--- config.mk ---
export PLATFORM = ihp-sg13g2
export DESIGN_NAME = bcd_serial_accumulator
export DESIGN_NICKNAME = d
export VERILOG_FILES = /design/src/rtl/bcd_pkg.sv /design/src/rtl/bcd_digit_adder.sv /design/src/rtl/bcd_serial_accumulator.sv
export SDC_FILE = /design/constraint.sdc
export NUM_CORES = 1
export LEC_CHECK = 0
export BUFFER_PORTS_ARGS = -buffer_cell sg13g2_buf_2
export CORE_UTILIZATION = 60
export CTS_CLUSTER_DIAMETER = 100
export DETAILED_ROUTE_END_ITERATION = 8
export PLACE_DENSITY = 0.83
export SLEW_MARGIN = 40
export SYNTH_ARGS = -nofsm -noshare
export SYNTH_HDL_FRONTEND = slang
export SYNTH_SLANG_ARGS = --single-unit
--- constraint.sdc ---
create_clock -name clk -period 3.28 [get_ports clk]
set_clock_uncertainty 0.05 [all_clocks]
set_input_delay 0.656 -clock clk [delete_from_list [all_inputs] [get_ports clk]]
set_output_delay 0.656 -clock clk [all_outputs]
set_load 0.005 [all_outputs]
--- src/rtl/bcd_pkg.sv ---
// Shared definitions for the digit-serial BCD accumulator.
package bcd_pkg;

    localparam int         BCD_DIGIT_W = 4;
    localparam logic [3:0] BCD_MAX     = 4'd9;

    // Widest operand that is_bcd_word can inspect; callers zero-extend into it.
    localparam int MAX_DIGITS = 32;
    localparam int MAX_WORD_W = MAX_DIGITS * BCD_DIGIT_W;

    typedef enum logic [1:0] {
        IDLE = 2'd0,
        ADD  = 2'd1,
        DONE = 2'd2
    } state_t;

    // True when every one of the low ndigits nibbles of word is a legal BCD digit.
    function automatic logic is_bcd_word(input logic [MAX_WORD_W-1:0] word, input int ndigits);
        logic ok;
        ok = 1'b1;
        for (int i = 0; i < MAX_DIGITS; i++) begin
            if ((i < ndigits) && (word[i*BCD_DIGIT_W +: BCD_DIGIT_W] > BCD_MAX)) begin
                ok = 1'b0;
            end
        end
        return ok;
    endfunction

endpackage

--- src/rtl/bcd_digit_adder.sv ---
// Single-digit BCD adder with decimal correction; purely combinational.
module bcd_digit_adder
    import bcd_pkg::*;
(
    input  logic [BCD_DIGIT_W-1:0] a,
    input  logic [BCD_DIGIT_W-1:0] b,
    input  logic                   cin,
    output logic [BCD_DIGIT_W-1:0] s,
    output logic                   cout
);

    logic [BCD_DIGIT_W:0] bin_sum;

    // A binary sum above 9 (which includes any binary carry) needs +6 to wrap back into BCD.
    always_comb begin
        bin_sum = {1'b0, a} + {1'b0, b} + {{BCD_DIGIT_W{1'b0}}, cin};
        cout    = (bin_sum > {1'b0, BCD_MAX});
        s       = cout ? (bin_sum[BCD_DIGIT_W-1:0] + 4'd6) : bin_sum[BCD_DIGIT_W-1:0];
    end

endmodule

--- src/rtl/bcd_serial_accumulator.sv ---
// Digit-serial BCD accumulator: adds each accepted operand into a running sum, LSD first.
module bcd_serial_accumulator
    import bcd_pkg::*;
#(
    parameter  int NUM_DIGITS = 5,
    localparam int CNT_W      = $clog2(NUM_DIGITS)
) (
    input  logic                    clk,
    input  logic                    rst,
    input  logic                    in_valid,
    output logic                    in_ready,
    input  logic [4*NUM_DIGITS-1:0] in_data,
    input  logic                    in_clear,
    output logic [4*NUM_DIGITS-1:0] acc_out,
    output logic                    acc_valid,
    output logic                    overflow,
    output logic                    in_error,
    output logic                    busy
);

    localparam int               W        = NUM_DIGITS * BCD_DIGIT_W;
    localparam logic [CNT_W-1:0] LAST_IDX = CNT_W'(NUM_DIGITS - 1);

    state_t                   state_q, state_d;
    logic [W-1:0]             opnd_q, opnd_d;
    logic [W-1:0]             work_q, work_d;
    logic [W-1:0]             acc_q, acc_d;
    logic                     carry_q, carry_d;
    logic [CNT_W-1:0]         idx_q, idx_d;
    logic                     overflow_q, overflow_d;
    logic                     in_error_q, in_error_d;

    logic                     accept;
    logic                     operand_ok;
    logic [BCD_DIGIT_W-1:0]   sum_digit;
    logic                     sum_cout;
    logic [W-1:0]             work_shifted;

    assign in_ready   = (state_q != ADD);
    assign busy       = (state_q == ADD);
    assign acc_valid  = (state_q == DONE);
    assign acc_out    = acc_q;
    assign overflow   = overflow_q;
    assign in_error   = in_error_q;

    assign accept     = in_valid & in_ready;
    assign operand_ok = is_bcd_word(MAX_WORD_W'(in_data), NUM_DIGITS);

    // The working register's LSD and the operand's LSD always line up at the adder.
    bcd_digit_adder u_digit_adder (
        .a    (work_q[BCD_DIGIT_W-1:0]),
        .b    (opnd_q[BCD_DIGIT_W-1:0]),
        .cin  (carry_q),
        .s    (sum_digit),
        .cout (sum_cout)
    );

    // New digit enters at the MSD end, so after NUM_DIGITS shifts the sum is realigned.
    assign work_shifted = {sum_digit, work_q[W-1:BCD_DIGIT_W]};

    // Next-state, shift-register and result-register logic for the controller.
    always_comb begin
        state_d    = state_q;
        opnd_d     = opnd_q;
        work_d     = work_q;
        acc_d      = acc_q;
        carry_d    = carry_q;
        idx_d      = idx_q;
        overflow_d = overflow_q;
        in_error_d = 1'b0;
        case (state_q)
            IDLE, DONE: begin
                state_d = IDLE;
                if (accept) begin
                    if (operand_ok) begin
                        opnd_d  = in_data;
                        work_d  = in_clear ? '0 : acc_q;
                        carry_d = 1'b0;
                        idx_d   = '0;
                        state_d = ADD;
                    end else begin
                        in_error_d = 1'b1;
                    end
                end
            end
            ADD: begin
                work_d  = work_shifted;
                opnd_d  = {opnd_q[BCD_DIGIT_W-1:0], opnd_q[W-1:BCD_DIGIT_W]};
                carry_d = sum_cout;
                idx_d   = idx_q + CNT_W'(1);
                if (idx_q == LAST_IDX) begin
                    acc_d      = work_shifted;
                    overflow_d = sum_cout;
                    state_d    = DONE;
                end
            end
            default: begin
                state_d = IDLE;
            end
        endcase
    end

    // All state registers, with synchronous reset aborting any add in flight.
    always_ff @(posedge clk) begin
        if (rst) begin
            state_q    <= IDLE;
            opnd_q     <= '0;
            work_q     <= '0;
            acc_q      <= '0;
            carry_q    <= 1'b0;
            idx_q      <= '0;
            overflow_q <= 1'b0;
            in_error_q <= 1'b0;
        end else begin
            state_q    <= state_d;
            opnd_q     <= opnd_d;
            work_q     <= work_d;
            acc_q      <= acc_d;
            carry_q    <= carry_d;
            idx_q      <= idx_d;
            overflow_q <= overflow_d;
            in_error_q <= in_error_d;
        end
    end

endmodule

--- ihp-sg13g2_excerpts/config.mk ---
# Some lines of ihp-sg13g2/config.mk
# The design's config.mk overrides what is set with ?=.
export DONT_USE_CELLS += \
sg13g2_lgcp_1 \
sg13g2_sighold \
sg13g2_slgcp_1 \
sg13g2_dfrbp_2
export CORE_MARGIN ?= 17.5
export PLACE_DENSITY ?= 0.65
export MIN_ROUTING_LAYER    ?= Metal2
export MAX_ROUTING_LAYER    ?= Metal5
--- ihp-sg13g2_excerpts/tech.lef ---
# Some lines of ihp-sg13g2/lef/sg13g2_tech.lef
LAYER Metal2
  TYPE ROUTING ;
  DIRECTION VERTICAL ;
  PITCH 0.48 ;
  WIDTH 0.20 ;
END Metal2
LAYER Metal3
  TYPE ROUTING ;
  DIRECTION HORIZONTAL ;
  PITCH 0.42 ;
  WIDTH 0.20 ;
END Metal3
LAYER Metal4
  TYPE ROUTING ;
  DIRECTION VERTICAL ;
  PITCH 0.48 ;
  WIDTH 0.20 ;
END Metal4
LAYER Metal5
  TYPE ROUTING ;
  DIRECTION HORIZONTAL ;
  PITCH 0.42 ;
  WIDTH 0.20 ;
END Metal5
# Some lines of ihp-sg13g2/lef/sg13g2_stdcell.lef
SITE CoreSite
  CLASS CORE ;
  SIZE 0.48 BY 3.78 ;
END CoreSite
--- ihp-sg13g2_excerpts/setRC.tcl ---
# Some lines of ihp-sg13g2/setRC.tcl
# Resistance in kohm and capacitance in pF, per um of wire. Final timing uses extracted values instead.
set_layer_rc -layer Metal2 -resistance 2.53519E-03 -capacitance 1.69121E-04
set_layer_rc -layer Metal3 -resistance 1.54329E-03 -capacitance 1.82832E-04
set_layer_rc -layer Metal4 -resistance 6.31424E-04 -capacitance 1.66454E-04
set_layer_rc -layer Metal5 -resistance 6.84051E-04 -capacitance 8.57431E-05
set_wire_rc -signal -resistance 2.07259E-03 -capacitance 1.73072E-04
set_wire_rc -clock -resistance 2.48603E-03 -capacitance 1.44812E-04
--- ihp-sg13g2_excerpts/cells.lib ---
/* Parts of the Liberty data used for synthesis and timing (excerpt, values as in the source). It
   holds, for a selection of cell families, the type with the most instances after synthesis (run
   1). Some cells of the worst setup path after layout (run 1) are included. Some of that path's
   arcs have their delay table, in full. Of an arc's conditions, only those that set its delay on
   the path are kept. Other cells, attributes and tables are omitted. */
/* ihp-sg13g2/lib/sg13g2_stdcell_typ_1p20V_25C.lib */
library (sg13g2_stdcell_typ_1p20V_25C) {
  delay_model : table_lookup;
  capacitive_load_unit (1,pf);
  leakage_power_unit : "1pW";
  time_unit : "1ns";
  voltage_unit : "1V";
  nom_temperature : 25;
  nom_voltage : 1.2;
  operating_conditions (sg13g2_stdcell_typ_1p20V_25C) {
    process : 1;
    temperature : 25;
    voltage : 1.2;
  }
  lu_table_template (TIMING_DELAY_7x7ds1) {
    variable_1 : input_net_transition;
    variable_2 : total_output_net_capacitance;
  }
  cell (sg13g2_dfrbpq_1) {
    area : 48.9888;
    cell_leakage_power : 510.516;
    pin (Q) {
      direction : "output";
      function : "IQ";
    }
    pin (CLK) {
      direction : "input";
      capacitance : 0.00276968;
      rise_capacitance : 0.00296935;
      fall_capacitance : 0.00253673;
    }
    pin (D) {
      direction : "input";
      capacitance : 0.00141962;
      rise_capacitance : 0.00140953;
      fall_capacitance : 0.00142972;
    }
    pin (RESET_B) {
      direction : "input";
      capacitance : 0.00508666;
      rise_capacitance : 0.00509659;
      fall_capacitance : 0.00507838;
    }
    ff (IQ,IQN) {
      clear : "RESET_B'";
      clocked_on : "CLK";
      next_state : "D";
    }
  }
  cell (sg13g2_mux2_1) {
    area : 18.144;
    cell_leakage_power : 246.339;
    pin (X) {
      direction : "output";
      function : "(!S*A0)+(S*A1)";
      timing () {
        related_pin : "S";
        timing_sense : negative_unate;
        timing_type : combinational;
        when : "(A0 * !A1)";
        cell_fall (TIMING_DELAY_7x7ds1) {
          index_1 ("0.0186, 0.0966, 0.174, 0.3294, 0.6408, 1.263, 2.5074");
          index_2 ("0.001, 0.0234, 0.039, 0.0648, 0.108, 0.18, 0.3");
          values ( \
            "0.138607, 0.204684, 0.240811, 0.299048, 0.395457, 0.555442, 0.821987", \
            "0.171992, 0.237997, 0.274246, 0.332492, 0.428918, 0.58914, 0.855724", \
            "0.193266, 0.259153, 0.295551, 0.353757, 0.450214, 0.610351, 0.876965", \
            "0.223782, 0.289763, 0.326061, 0.384371, 0.480781, 0.640974, 0.90745", \
            "0.268417, 0.334422, 0.370815, 0.429111, 0.525507, 0.685743, 0.952196", \
            "0.330238, 0.396961, 0.433315, 0.491585, 0.588106, 0.748273, 1.01484", \
            "0.412935, 0.481315, 0.517845, 0.576458, 0.672935, 0.833431, 1.0999" \
          );
        }
      }
    }
    pin (A0) {
      direction : "input";
      capacitance : 0.00278055;
      rise_capacitance : 0.00282301;
      fall_capacitance : 0.00273808;
    }
    pin (A1) {
      direction : "input";
      capacitance : 0.00288461;
      rise_capacitance : 0.0029269;
      fall_capacitance : 0.00284232;
    }
    pin (S) {
      direction : "input";
      capacitance : 0.00505031;
      rise_capacitance : 0.00509659;
      fall_capacitance : 0.00500403;
    }
  }
  cell (sg13g2_nand2_1) {
    area : 7.2576;
    cell_leakage_power : 81.2456;
    pin (Y) {
      direction : "output";
      function : "!(A*B)";
    }
    pin (A) {
      direction : "input";
      capacitance : 0.00288593;
      rise_capacitance : 0.00292764;
      fall_capacitance : 0.00284422;
    }
    pin (B) {
      direction : "input";
      capacitance : 0.00297812;
      rise_capacitance : 0.00309603;
      fall_capacitance : 0.0028602;
    }
  }
  cell (sg13g2_nor2_1) {
    area : 7.2576;
    cell_leakage_power : 82.9235;
    pin (Y) {
      direction : "output";
      function : "!(A+B)";
    }
    pin (A) {
      direction : "input";
      capacitance : 0.00304068;
      rise_capacitance : 0.00301218;
      fall_capacitance : 0.00306918;
    }
    pin (B) {
      direction : "input";
      capacitance : 0.00291906;
      rise_capacitance : 0.00299277;
      fall_capacitance : 0.00284534;
    }
  }
  cell (sg13g2_nor2_2) {
    area : 10.8864;
    pin (Y) {
      direction : "output";
      function : "!(A+B)";
      timing () {
        related_pin : "A";
        timing_sense : negative_unate;
        timing_type : combinational;
        cell_rise (TIMING_DELAY_7x7ds1) {
          index_1 ("0.0186, 0.0966, 0.174, 0.3294, 0.6408, 1.263, 2.5074");
          index_2 ("0.001, 0.0234, 0.039, 0.0648, 0.108, 0.18, 0.3");
          values ( \
            "0.0393946, 0.106203, 0.15156, 0.226241, 0.351065, 0.55913, 0.905332", \
            "0.0627281, 0.136898, 0.183051, 0.258155, 0.383367, 0.591488, 0.938075", \
            "0.0745904, 0.16073, 0.209575, 0.286174, 0.411712, 0.620061, 0.966714", \
            "0.0886413, 0.198483, 0.254663, 0.338018, 0.468399, 0.678387, 1.02547", \
            "0.103554, 0.253653, 0.325128, 0.424193, 0.570256, 0.792368, 1.14477", \
            "0.12346, 0.326083, 0.422011, 0.551189, 0.728166, 0.984079, 1.36435", \
            "0.151259, 0.4223, 0.551574, 0.725507, 0.961217, 1.27751, 1.72753" \
          );
        }
      }
    }
    pin (A) {
      direction : "input";
      capacitance : 0.00580332;
      rise_capacitance : 0.0057576;
      fall_capacitance : 0.00584904;
    }
    pin (B) {
      direction : "input";
      capacitance : 0.00560432;
      rise_capacitance : 0.00575112;
      fall_capacitance : 0.00545751;
    }
  }
}
# [After elaboration in Yosys (flattened, before gate mapping)]
# Index checks and enable logic that the tools add are counted.
[totals] n_memories=0 word_cells=58 in_bits=24 mem_bits_ro=0 register_bits=68 mem_bits_rw=0 latch_bits=0
[op_classes] add_sub_neg=4 mux=24 n_lt_le_gt_ge=6 reduce_logical=6 shift=0 eq_ne=7 div_mod_pow=0 n_mul=0 bitwise=3
[ops] cell="$mux W20" count=5
[ops] cell="$pmux W20 S2" count=2
[ops] cell="$gt A4 B4 Y1 const B" count=5
[ops] cell="$mux W1" count=10
[ops] cell="$mux W3" count=2
[ops] cell="$pmux W3 S2" count=1
[ops] cell="$add A4 B4 Y5" count=1
[ops] cell="$add A5 B1 Y5" count=1
[ops] cell="$gt A5 B4 Y1 const B" count=1
[ops] cell="$add A4 B3 Y4 const B" count=1
[ops] cell="$mux W4" count=1
[ops] cell="$ne A2 B1 Y1 const B" count=2
[ops] cell="$ne A2 B2 Y1 const B" count=2
[ops] cell="$pmux W2 S2" count=1
[ops] cell="$add A3 B1 Y3 const B" count=1
[ops] cell="$eq A3 B3 Y1 const B" count=1
[ops] cell="$reduce_and A3 Y1" count=1
[ops] cell="$reduce_or A3 Y1" count=1
[ops] cell="$eq A2 B1 Y1 const B" count=1
[ops] cell="$eq A2 B2 Y1 const B" count=1
[ops] cell="$logic_not A2 Y1" count=1
[ops] cell="$mux W2" count=1
[ops] cell="$not A1 Y1" count=2
[ops] cell="$pmux W1 S2" count=1
[ops] cell="other kinds (4)" count=4

# [Depth between registers and ports, before layout]
# Gate-level depths: netlist (run 1).
[depth] depth_word=9 mapped_depth=8 ltp_nobuf=6

# [Hierarchy]
# Synthesis (run 1) repeated with hierarchy kept, for this count alone.
[unflattened] cells_unflattened=530 area_unflattened_um2=8023.1
[by_module_without_submodules] mod="bcd_serial_accumulator" cells_per_inst=441 instances=1 area_per_inst_um2=7003.6 seq_area_each_um2=3331.2
[by_module_without_submodules] mod="bcd_digit_adder" cells_per_inst=89 instances=1 area_per_inst_um2=1019.5 seq_area_each_um2=0.0

# [Worst setup path before layout (run 1)]
# OpenSTA, ideal clock, no wires.
[synth_path] kind="input to register" from="input in_data[10]" to="register work_q[4]" arrival_time_ps=1433 cell_stages=8 setup_ps=127 slack_ps=1669 path_buffers=2 t_required_ps=3103 cell_sequence="o21ai_1 -> nand4_1 -> nor2_2 -> buf_8 -> buf_16 -> mux2_1 -> nor2_1 -> nor3_2"
[synth_via] elab_chain_len=6
[synth_lines] element="start, declared" line_no="bcd_serial_accumulator.sv:12" rtl="input logic [4*NUM_DIGITS-1:0] in_data,"
[synth_lines] element="$gt A4 B4 Y1" line_no="bcd_pkg.sv:22" rtl="if ((i < ndigits) && (word[i*BCD_DIGIT_W +: BCD_DIGIT_W] > BCD_MAX)) begin"
[synth_lines] element="$mux W1 (3 in series)" line_no="bcd_pkg.sv:22"
[synth_lines] element="$ne A2 B2 Y1 (no line)"
[synth_lines] element="$reduce_and A3 Y1 (no line)"
[synth_lines] element="end signal, assigned" line_no="bcd_serial_accumulator.sv:117" rtl="work_q <= work_d;"
[synth_lines] element="end, declared" line_no="bcd_serial_accumulator.sv:26" rtl="logic [W-1:0] work_q, work_d;"
# No other way between the ends.
# A chain may end at the register's enable or synchronous reset.

# [Worst setup path in the final report (run 1)]
[layout_path] from="input in_data[18]" to="register work_q[10]"
[layout_via] elab_chain_len=4
[layout_lines] element="$gt A4 B4 Y1" line_no="bcd_pkg.sv:22"
[layout_lines] element="$mux W1" line_no="bcd_pkg.sv:22"
[layout_lines] element="$ne A2 B2 Y1 (no line)"
[layout_lines] element="$reduce_and A3 Y1 (no line)"
# No other way between the ends.

# [The excerpt's cells in the synthesized netlist (run 1)]
[synth_cells_by_type] lib_cell="nor2_1" count=87 total_area_um2=631.4
[synth_cells_by_type] lib_cell="dfrbpq_1" count=68 total_area_um2=3331.2
[synth_cells_by_type] lib_cell="nand2_1" count=46 total_area_um2=333.8
[synth_cells_by_type] lib_cell="mux2_1" count=39 total_area_um2=707.6
[synth_cells_by_type] lib_cell="nor2_2" count=2 total_area_um2=21.8
[synth_cells_by_type] lib_cell="types not in the excerpt (34)" count=209 total_area_um2=2344.1
[synth_cells_by_type] lib_cell="all cells" count=451 total_area_um2=7370.0

# [Slew, load and delay along the final worst setup path (run 1)]
# Extracted parasitics: loads include the wires, and delays are computed at the effective capacitance, not at the whole load.
[layout_path_start] kind="input to register" port_arrival_ns=0.6560
[layout_path_arcs] lib_cell="buf_2" pins="A->X" edges="fall->fall" input_wire_delay_ns=0.0000 input_slew_ns=0.0001 load_pF=0.0103 cell_delay_ns=0.0648 t_out_ns=0.7209
[layout_path_arcs] lib_cell="o21ai_1" pins="A1->Y" edges="fall->rise" input_wire_delay_ns=0.0002 input_slew_ns=0.0276 load_pF=0.0094 cell_delay_ns=0.1289 t_out_ns=0.8499
[layout_path_arcs] lib_cell="nand4_1" pins="B->Y" edges="rise->fall" input_wire_delay_ns=0.0001 input_slew_ns=0.1237 load_pF=0.0146 cell_delay_ns=0.2174 t_out_ns=1.0674
[layout_path_arcs] lib_cell="nor2_2" pins="A->Y" edges="fall->rise" input_wire_delay_ns=0.0002 input_slew_ns=0.1935 load_pF=0.0354 cell_delay_ns=0.2036 t_out_ns=1.2712
[layout_path_arcs] lib_cell="buf_1" pins="A->X" edges="rise->rise" input_wire_delay_ns=0.0002 input_slew_ns=0.1719 load_pF=0.0355 cell_delay_ns=0.2035 t_out_ns=1.4750
[layout_path_arcs] lib_cell="buf_1" pins="A->X" edges="rise->rise" input_wire_delay_ns=0.0008 input_slew_ns=0.1508 load_pF=0.0331 cell_delay_ns=0.1912 t_out_ns=1.6669
[layout_path_arcs] lib_cell="buf_1" pins="A->X" edges="rise->rise" input_wire_delay_ns=0.0001 input_slew_ns=0.1408 load_pF=0.0438 cell_delay_ns=0.2183 t_out_ns=1.8853
[layout_path_arcs] lib_cell="mux2_1" pins="S->X" edges="rise->fall" input_wire_delay_ns=0.0006 input_slew_ns=0.1837 load_pF=0.0080 cell_delay_ns=0.2156 t_out_ns=2.1016
[layout_path_arcs] lib_cell="nor2_1" pins="B->Y" edges="fall->rise" input_wire_delay_ns=0.0001 input_slew_ns=0.0479 load_pF=0.0072 cell_delay_ns=0.0821 t_out_ns=2.1838
[layout_path_arcs] lib_cell="nor3_1" pins="C->Y" edges="rise->fall" input_wire_delay_ns=0.0001 input_slew_ns=0.0822 load_pF=0.0031 cell_delay_ns=0.0494 t_out_ns=2.2333
[layout_path_end] arrival_time_ns=2.2333 t_required_ns=3.4378 slack_ns=1.2045

==> flow_summary.ini, run 1 <==
[grt]
grt.total_usage_pct = 9.02
grt_pass1_wl_mm = 21.8
overflow = 0
antenna_found_initial = 0
grt_pass1_vias = 3462
grt_max_degree = 17

[synth]
yosysWarnings = 1
netlist_instances = 451
syn_area_um2 = 7370
avgSynthCellArea_um2 = 16.3
ys_types = 39
synth-seq-area-share_pct = 45.2
yosys-top-cells-area = dfrbpq_1 45%, mux2_1 9.6%, nor2_1 8.6%
synth_top_area_share_pct = 45.2
synth-seq-cells = 68
yosys.area.top_type = dfrbpq_1

[sta]
clock.fmax_ghz = 0.482
finalHoldViolCount = 0
finalSetupViolCount = 0
slew_headroom_pct = 87.5
finalCritPeriodShare_pct = 63.3
finalCriticalPeriod_ns = 2.08
rsz0062_at_grt = false
setup_tns_ns = 0
drv_slew = 0
timing.hold.ws_ns = 0.257
drv_fanout = 1
worst_pin_slew_ns = 0.314

[outcome]
status = finished with violations
violations = fanout limit

[worst_setup_path]
cp_data_arrival_time_ns = 2.23
endpoint_kind = flop
rr_worst_depth = 9
setup.worst_path.start = in_data[18]
worstPathMaxFanout = 7
path_buf_inv = 4
rrSetupSlack_ns = 1.60
path_common_cell = buf_1
cp_slowest_cell = nand4_1
cpPeakStageDelay_ns = 0.22
start_kind = input pin
r2r-end = work_q[10]$_SDFFE_PP0P_
cp_cell_sequence = buf_2 > o21ai_1 > nand4_1 > nor2_2 > buf_1 > buf_1 > buf_1 > mux2_1 > nor2_1 > nor3_1
crit_family = buffers and inverters
worstSetupPathType = in2reg
worstReg2RegStart = state_q[0]$_SDFFE_PP0P_
critical_path_required_ns = 3.44

[die]
start_util_pct = 63.1
core_um2 = 11700
die_h_um = 146
rows = 28
ios = 49
die_area_um2 = 21300
die_w_um = 146
taps = 0

[routing]
viasPerCell = 5.61
vias = 3380
drtIter0Drc = 247
routed_wl_mm = 13.6
wl_per_cell_um = 22.6
drcViolationCount = 0
ant_nets = 0
drt_pass1_iterations = 4

[placed_design]
dp_hpwl_mm = 10.7
port_buffers = 48
gp_congestion = 0.473
dp.cells = 573

[min_path]
holdPathEnd = overflow$_SDFFE_PP0P_
hp-class = reg2reg
hold_path_depth = 2
worstHoldStart = overflow$_SDFFE_PP0P_

[clocking]
numCtsBuffers = 17
cts_setup_buffers = 0
h-tree-depth = 4
post_cts_resized = 0
hold_buffers = 0
cts_sinks = 68
clockBufferDepth = 2
cts_tree = built
cts_root_buffer = buf_4
clk_latency_ns = 0.33
path_clk_slew_ns = 0.03

[finish]
final_common_cell = nor2_1
syn_to_final_growth_pct = 15.0
nFillCells = 534
n_antenna_cell = 0
drive_gt1_share_pct = 14.1
num-nets-final = 616
mostFrequentLayoutCells = 87 x nor2_1, 68 x dfrbpq_1, 68 x tiehi
stdcell_count = 602

[pwr]
power_density_nw_per_um2 = 226
ir_drop_uv = 1940
p_leak_uw = 0.245

[run]
drv_cap = 0
## through the flow
stage	cell area [µm²]	utilization (%)	worst slack (ns)	total power, µW
after floorplan	7860	-	1.67	1280
after global placement	8020	68.6	1.07	1300
after detailed placement	8020	68.6	0.904	1300
after CTS	8470	72.5	1.25	1920
after global routing	8470	72.5	1.18	1980
final	8470	72.5	1.20	1910
## final cells by class
class | count | area, µm² | share of cell area (%)
clock buffer | 17 | 392 | 4.63
clock inverter | 12 | 65.3 | 0.771
inverter | 7 | 41.7 | 0.493
multi-input combinational | 337 | 3390 | 40.0
sequential | 68 | 3330 | 39.3
tie | 68 | 494 | 5.82
timing repair buffer | 93 | 762 | 8.99
## power breakdown
part | internal (µW) | switching [µW]
registers | 1150 | 12.9
clock network | 378 | 241
logic | 53.5 | 74.6
total | 1590 | 329
## synthesized netlist by cell type
cell / instances
or2_1: 1
dfrbpq_1: 68
buf_1: 17
nand2_1: 46
and2_1: 2
a21o_1: 2
mux2_2: 1
inv_1: 5
nor3_2: 8
buf_8: 7
a21oi_2: 1
nand2_2: 2
mux2_1: 39
a22oi_1: 2
or4_1: 1
nand3_1: 9
nor2b_1: 22
xor2_1: 1
nor3_1: 35
a21oi_1: 31
nor2_1: 87
xnor2_1: 8
tiehi: 1
and3_1: 1
o21ai_1: 18
buf_2: 8
and4_2: 2
nand3b_1: 4
buf_4: 1
and4_1: 2
or3_2: 1
nand2b_1: 2
a221oi_1: 1
buf_16: 5
nor4_1: 2
nor2_2: 2
inv_2: 2
or4_2: 1
nand4_1: 3
## flip-flops by register name, indices dropped and copies added (netlist names)
signal    flops
work_q       20
idx_q         3
overflow      1
carry_q       1
opnd_q       20
state_q       2
acc_out      20
in_error      1
## tightest hold or removal path, delay by kind of cell, from the launching register on
family           cells  cell delay, ns
AO/OA/AOI/OAI        1            0.05
flip-flops           1            0.18
AND/OR/NAND/NOR      1            0.04
## layer usage
layer / vias up / routed length, µm / track usage, %
Metal5: - / 0 / 0
Metal4: 0 / 672 / 0.238
Metal3: 95 / 5440 / 12.7
Metal2: 1496 / 7520 / 24.7
Metal1: 1789 / - / -
## cell families after synthesis
kind of cell / Yosys count / share of synthesized area [%]
buffers and inverters: 45 / 8.74
other: 1 / 0.0985
AO/OA/AOI/OAI: 55 / 7.06
AND/OR/NAND/NOR: 233 / 27.3
flip-flops: 68 / 45.2
XOR/XNOR: 9 / 1.77
multiplexers: 40 / 9.87
## worst max path at each step
| stage | slack [ns] | end | depth (start not counted) |
|---|---|---|---|
| floorplan | 1.67 | work_q[4]$_SDFFE_PP0P_ | 8 |
| global placement | 1.07 | work_q[5]$_SDFFE_PP0P_ | 10 |
| global route | 1.18 | work_q[6]$_SDFFE_PP0P_ | 10 |
| finish | 1.20 | work_q[10]$_SDFFE_PP0P_ | 10 |
| detailed placement | 0.90 | work_q[10]$_SDFFE_PP0P_ | 10 |
| CTS | 1.25 | work_q[10]$_SDFFE_PP0P_ | 10 |
(Power assumes the default switching activity.)
==> run 2: changes to the inputs <==
ABC_AREA = 1   (was not set)
CORE_UTILIZATION = 52   (was 60)
PLACE_DENSITY = 0.78   (was 0.83)
clock period = 1.8 ns   (was 3.28 ns; I/O delays follow)
==> run 2 against run 1 <==
Global-route usage fell by 0.83 points. Via count shrank 13%. Largest power group unchanged. Final area is 11% lower. Wire length fell by 15%. Flip-flop and latch count stayed put. Total power grew 77%. Utilization is 6.0 points lower. First-iteration DRC count is 51% lower. Highest routed layer unchanged. Sequential power grew 80%. Die area fell by 3.5%. Worst setup slack got worse by 1.0 ns. Synthesized cell count shrank 14%. The run still ends with fanout limit unresolved.
==> flow_summary.ini, run 2 <==
[outcome]
status = finished with violations
violations = fanout limit

[routing]
viasPerCell = 5.39
drcViolationCount = 0
ant_nets = 0
wl_metal2_mm = 6.30
drt_pass1_iterations = 4
vias = 2947
route.metal4.wl_um = 432
drtIter0Drc = 120
wl_per_cell_um = 21.3
routed_wl_mm = 11.6
wl_metal3_mm = 4.90

[sta]
clock.fmax_ghz = 0.615
drv_slew = 0
drv_fanout = 1
finalSetupViolCount = 0
setup_tns_ns = 0
rsz0062_at_grt = false
finalCriticalPeriod_ns = 1.63
worst_pin_slew_ns = 0.193
finalHoldViolCount = 0
slew_headroom_pct = 92.3
finalCritPeriodShare_pct = 90.4

[min_path]
hp-class = in2reg

[clocking]
clockBufferDepth = 2
hold_buffers = 0
cts_setup_buffers = 0
path_clk_slew_ns = 0.03
h-tree-depth = 4
numCtsBuffers = 17
clk_latency_ns = 0.33
cts_tree = built
cts_sinks = 68
cts_root_buffer = buf_4

[die]
ios = 49
die_h_um = 143
core_um2 = 11400
die_w_um = 143
taps = 0
die_area_um2 = 20500
start_util_pct = 53.5
rows = 28

[run]
drv_cap = 0

[synth]
synth_top_area_share_pct = 54.7
avgSynthCellArea_um2 = 15.7
netlist_instances = 388
synth_top_cells_by_count = 72 x a21oi_1, 68 x dfrbpq_1, 59 x o21ai_1
yosys.area.top_type = dfrbpq_1
yosysWarnings = 1
yosys-top-cells-area = dfrbpq_1 55%, a21oi_1 11%, o21ai_1 8.8%
synth-seq-cells = 68
synth-seq-area-share_pct = 54.7
synthFlopType = dfrbpq_1
ys_types = 22
synth.most_common_cell = a21oi_1
syn_area_um2 = 6090

[grt]
grt.total_usage_pct = 8.19
grt_pass1_wl_mm = 18.5
overflow = 0
grt_max_degree = 17
grt_pass1_vias = 3030
antenna_found_initial = 0

[finish]
n_antenna_cell = 0
num-nets-final = 561
syn_to_final_growth_pct = 24.2
final_util_pct = 66.5
stdcell_count = 547
mostFrequentLayoutCells = 72 x a21oi_1, 68 x dfrbpq_1, 68 x tiehi
drive_gt1_share_pct = 14.6
final_common_cell = a21oi_1

[worst_setup_path]
worstPathMaxFanout = 7
worstSetupPathType = reg2out
endpoint_kind = primary output
start_kind = flop
critical_path_required_ns = 1.39
cp_data_arrival_time_ns = 1.22

[placed_design]
port_buffers = 48
dp_hpwl_mm = 9.16
gp_congestion = 0.464
dp.cells = 518

[pwr]
p_comb_share_pct = 4.9
switchingPower_uw = 550
p_leak_uw = 0.271
seqPwrFrac_pct = 62.2
p_int_uw = 2840
switching_share_pct = 16.2
pwr-share-clk_pct = 32.8
totalPowerFinal_uw = 3390
power_density_nw_per_um2 = 448
ir_drop_uv = 6340
run 2: cell count changes after synthesis, moves of 9 or more:
cell | previous run | this run
o21ai_1 | 18 | 59
nand3_1 | 9 | 23
a21oi_1 | 31 | 72
inv_1 | 5 | 28
nor3_1 | 35 | 1
mux2_1 | 39 | 0
a22oi_1 | 2 | 11
nor2_1 | 87 | 13
run 2: area by class of cell:
cell class              instances  area (µm²)
clock buffers                  17         392
clock inverters                12        65.3
fillers                       586        3810
inverters                      31         180
multi-input cells             263        2370
flip-flops and latches         68        3330
tie cells                      68         494
repair buffers                 88         737
run 2: per-stage QoR:
stage,setup slack [ns],hold slack [ns],area [µm²]
2_1_floorplan,0.497,0.233,6580
3_3_place_gp,0.224,0.243,7110
3_5_place_dp,0.0940,0.252,7110
4_1_cts,0.0221,0.116,7560
5_1_grt,0.0314,0.101,7570
6_report,0.173,0.130,7570
run 2: power by group through the flow:
stage                     clock [µW]  combinational (µW)  sequential [µW]
after global routing            1210                 189             2110
after floorplan                    0                 110             2120
after CTS                       1130                 163             2110
after detailed placement           0                 162             2130
after global placement             0                 159             2130
final                           1110                 167             2110
run 2: path summary, 6_finish.rpt:
check	slack (ns)	to	start	depth (start not counted)
min	0.13	state_q[1]$_SDFFE_PP0P_	rst	2
max	0.17	in_ready	state_q[0]$_SDFFE_PP0P_	6
max reg2reg	0.37	opnd_q[6]$_SDFFE_PP0P_	state_q[0]$_SDFFE_PP0P_	9
min reg2reg	0.26	work_q[15]$_SDFFE_PP0P_	work_q[15]$_SDFFE_PP0P_	2
run 2: routing by layer:
layer	GRT usage (%)	share of wire, %	vias to the layer above
Metal5	0	0	-
Metal4	0.204	3.7	0
Metal3	12.5	42	75
Metal2	21.0	54	1267
Metal1	-	-	1605
run 2: cell families after synthesis:
kind of cell    after synthesis  share of synthesized area (%)
simple gates                114                           15.8
other cells                   1                          0.119
flops                        68                           54.7
compound gates              142                           21.5
xor+xnor                      7                           1.67
buf+inv                      56                           6.29
run 2: worst max-delay path, cell delays in order (launching register included):
cell and delay, ns:
dfrbpq_1 0.18, inv_1 0.06, nor2_2 0.14, buf_2 0.16, inv_2 0.08, buf_1 0.14, buf_2 0.11
run 2: what timing repair did:
| item | CTS | global route |
|---|---|---|
| setup endpoints to repair | 0 | 1 |
| resized for setup | 0 | 2 |
| endpoints found under the hold margin | 0 | 0 |
==> run 3: changes to the inputs <==
ABC_AREA = not set   (was 1)
CORE_UTILIZATION = 53   (was 52)
==> run 3 against run 2 <==
The run still ends with fanout limit unresolved. Register-to-register slack lost 0.03 ns. Global-route usage shrank 0.057 points. Largest power group unchanged. Die area grew 14%. Critical endpoint unchanged. Flip-flop and latch count is the same. Clock power is essentially flat.
==> flow_summary.ini, run 3 (same netlist as run 1, synthesis figures left out) <==
[outcome]
status = finished with violations
violations = fanout limit

[placed_design]
dp_hpwl_mm = 10.7
dpl_worst_slack_ns = 0.163
gp_congestion = 0.470
port_buffers = 48

[min_path]
hold_path_depth = 2
holdPathEnd = acc_out[6]$_SDFFE_PP0P_
worstHoldStart = rst
hp-class = in2reg

[die]
rows = 30
die_h_um = 153
taps = 0
core_um2 = 13300
start_util_pct = 55.3
die_area_um2 = 23400
die_w_um = 153
ios = 49

[sta]
worst_slack_ns = 0.212
rsz0062_at_grt = false
slew_headroom_pct = 87.6
finalHoldViolCount = 0
finalCritPeriodShare_pct = 88.2
drv_slew = 0
clock.fmax_ghz = 0.630
drv_fanout = 1
setup_tns_ns = 0
finalCriticalPeriod_ns = 1.59
worst_pin_slew_ns = 0.311
finalSetupViolCount = 0

[grt]
grt_pass1_wl_mm = 21.8
antenna_found_initial = 0
globalRoutemetal3Util_pct = 12.0
grt_max_degree = 17
use_metal2_pct = 21.7
overflow = 0
metal4_usage_pct = 0
top_usage_layer = Metal2
grt.total_usage_pct = 8.13
grt_pass1_vias = 3473

[pwr]
p_leak_uw = 0.342
pwr-share-clk_pct = 32.4
seqPwrFrac_pct = 60.9
switchingPower_uw = 602
p_int_uw = 2890
ir_drop_uv = 3750
power_density_nw_per_um2 = 409
p_comb_share_pct = 6.7
switching_share_pct = 17.2

[worst_setup_path]
rr_worst_depth = 6
worstReg2RegStart = opnd_q[0]$_SDFFE_PP0P_
endpoint_kind = primary output
cp_data_arrival_time_ns = 1.18
path_buf_inv = 3
path_common_cell = buf_1
start_kind = flop
rrSetupSlack_ns = 0.34
worstPathMaxFanout = 8
cp_cell_sequence = nand2b_1 > buf_1 > buf_1 > buf_2
cp_slowest_cell = dfrbpq_1
critical_path_required_ns = 1.39
r2r-end = work_q[18]$_SDFFE_PP0P_
cpPeakStageDelay_ns = 0.20
worstSetupPathType = reg2out
crit_family = buffers and inverters

[clocking]
cts_setup_buffers = 0
cts_sinks = 68
cts_tree = built
path_clk_slew_ns = 0.03
numCtsBuffers = 17
clockBufferDepth = 2
cts_root_buffer = buf_4
post_cts_resized = 0
h-tree-depth = 4
clk_latency_ns = 0.34
hold_buffers = 0

[routing]
routed_wl_mm = 13.6
drtIter0Drc = 150
drcViolationCount = 0
drt_pass1_iterations = 4
viasPerCell = 5.67
ant_nets = 0
wl_per_cell_um = 22.4
vias = 3439

[finish]
n_antenna_cell = 0
final_util_pct = 64.0
drive_gt1_share_pct = 14.8
final_common_cell = nor2_1
num-nets-final = 621
syn_to_final_growth_pct = 15.9
mostFrequentLayoutCells = 87 x nor2_1, 68 x dfrbpq_1, 68 x tiehi

[run]
drv_cap = 0
-- run 3: worst max-delay path by stage --
stage / startpoint / to / slack, ns / cells past startpoint
floorplan: in_data[10] / work_q[4]$_SDFFE_PP0P_ / 0.49 / 8
finish: state_q[0]$_SDFFE_PP0P_ / in_ready / 0.21 / 4
global placement: in_data[10] / opnd_q[2]$_SDFFE_PP0P_ / 0.25 / 9
global route: state_q[0]$_SDFFE_PP0P_ / in_ready / 0.12 / 4
detailed placement: in_data[18] / work_q[7]$_SDFFE_PP0P_ / 0.16 / 9
CTS: state_q[0]$_SDFFE_PP0P_ / in_ready / 0.21 / 4
-- run 3: area by class of cell --
class	count	area, µm²
timing repair buffer	98	827
clock buffer	17	392
tie	68	494
fill	695	4800
clock inverter	12	65.3
sequential	68	3330
inverter	7	41.7
multi-input combinational	337	3390
-- run 3: worst register-to-register path, delay by kind of cell, from the launching register on --
kind	cells	stage delay, ns
AOI/OAI and AO/OA	2	0.39
and+or+nand+nor	2	0.36
DFF	1	0.23
xor gates and xnor gates	2	0.31
-- run 3: stage by stage --
stage | hold WS, ns | cell area (µm²) | power (µW) | instances
after floorplan | 0.234 | 7860 | 2330 | 518
after global placement | 0.238 | 8080 | 2370 | 578
after detailed placement | 0.252 | 8080 | 2380 | 578
after CTS | 0.136 | 8540 | 3510 | 607
after global routing | 0.130 | 8540 | 3610 | 607
final | 0.145 | 8540 | 3490 | 607
-- run 3: per-layer routing --
layer	vias up	wire length [µm]
Metal1	1798	-
Metal4	0	404
Metal2	1562	7560
Metal5	-	0
Metal3	79	5620
-- run 3: power groups by stage --
stage	combinational (µW)	sequential, µW	clock (µW)
after floorplan	190	2140	0
after global placement	221	2150	0
after detailed placement	227	2150	0
after CTS	229	2130	1150
after global routing	260	2130	1220
final	234	2130	1130
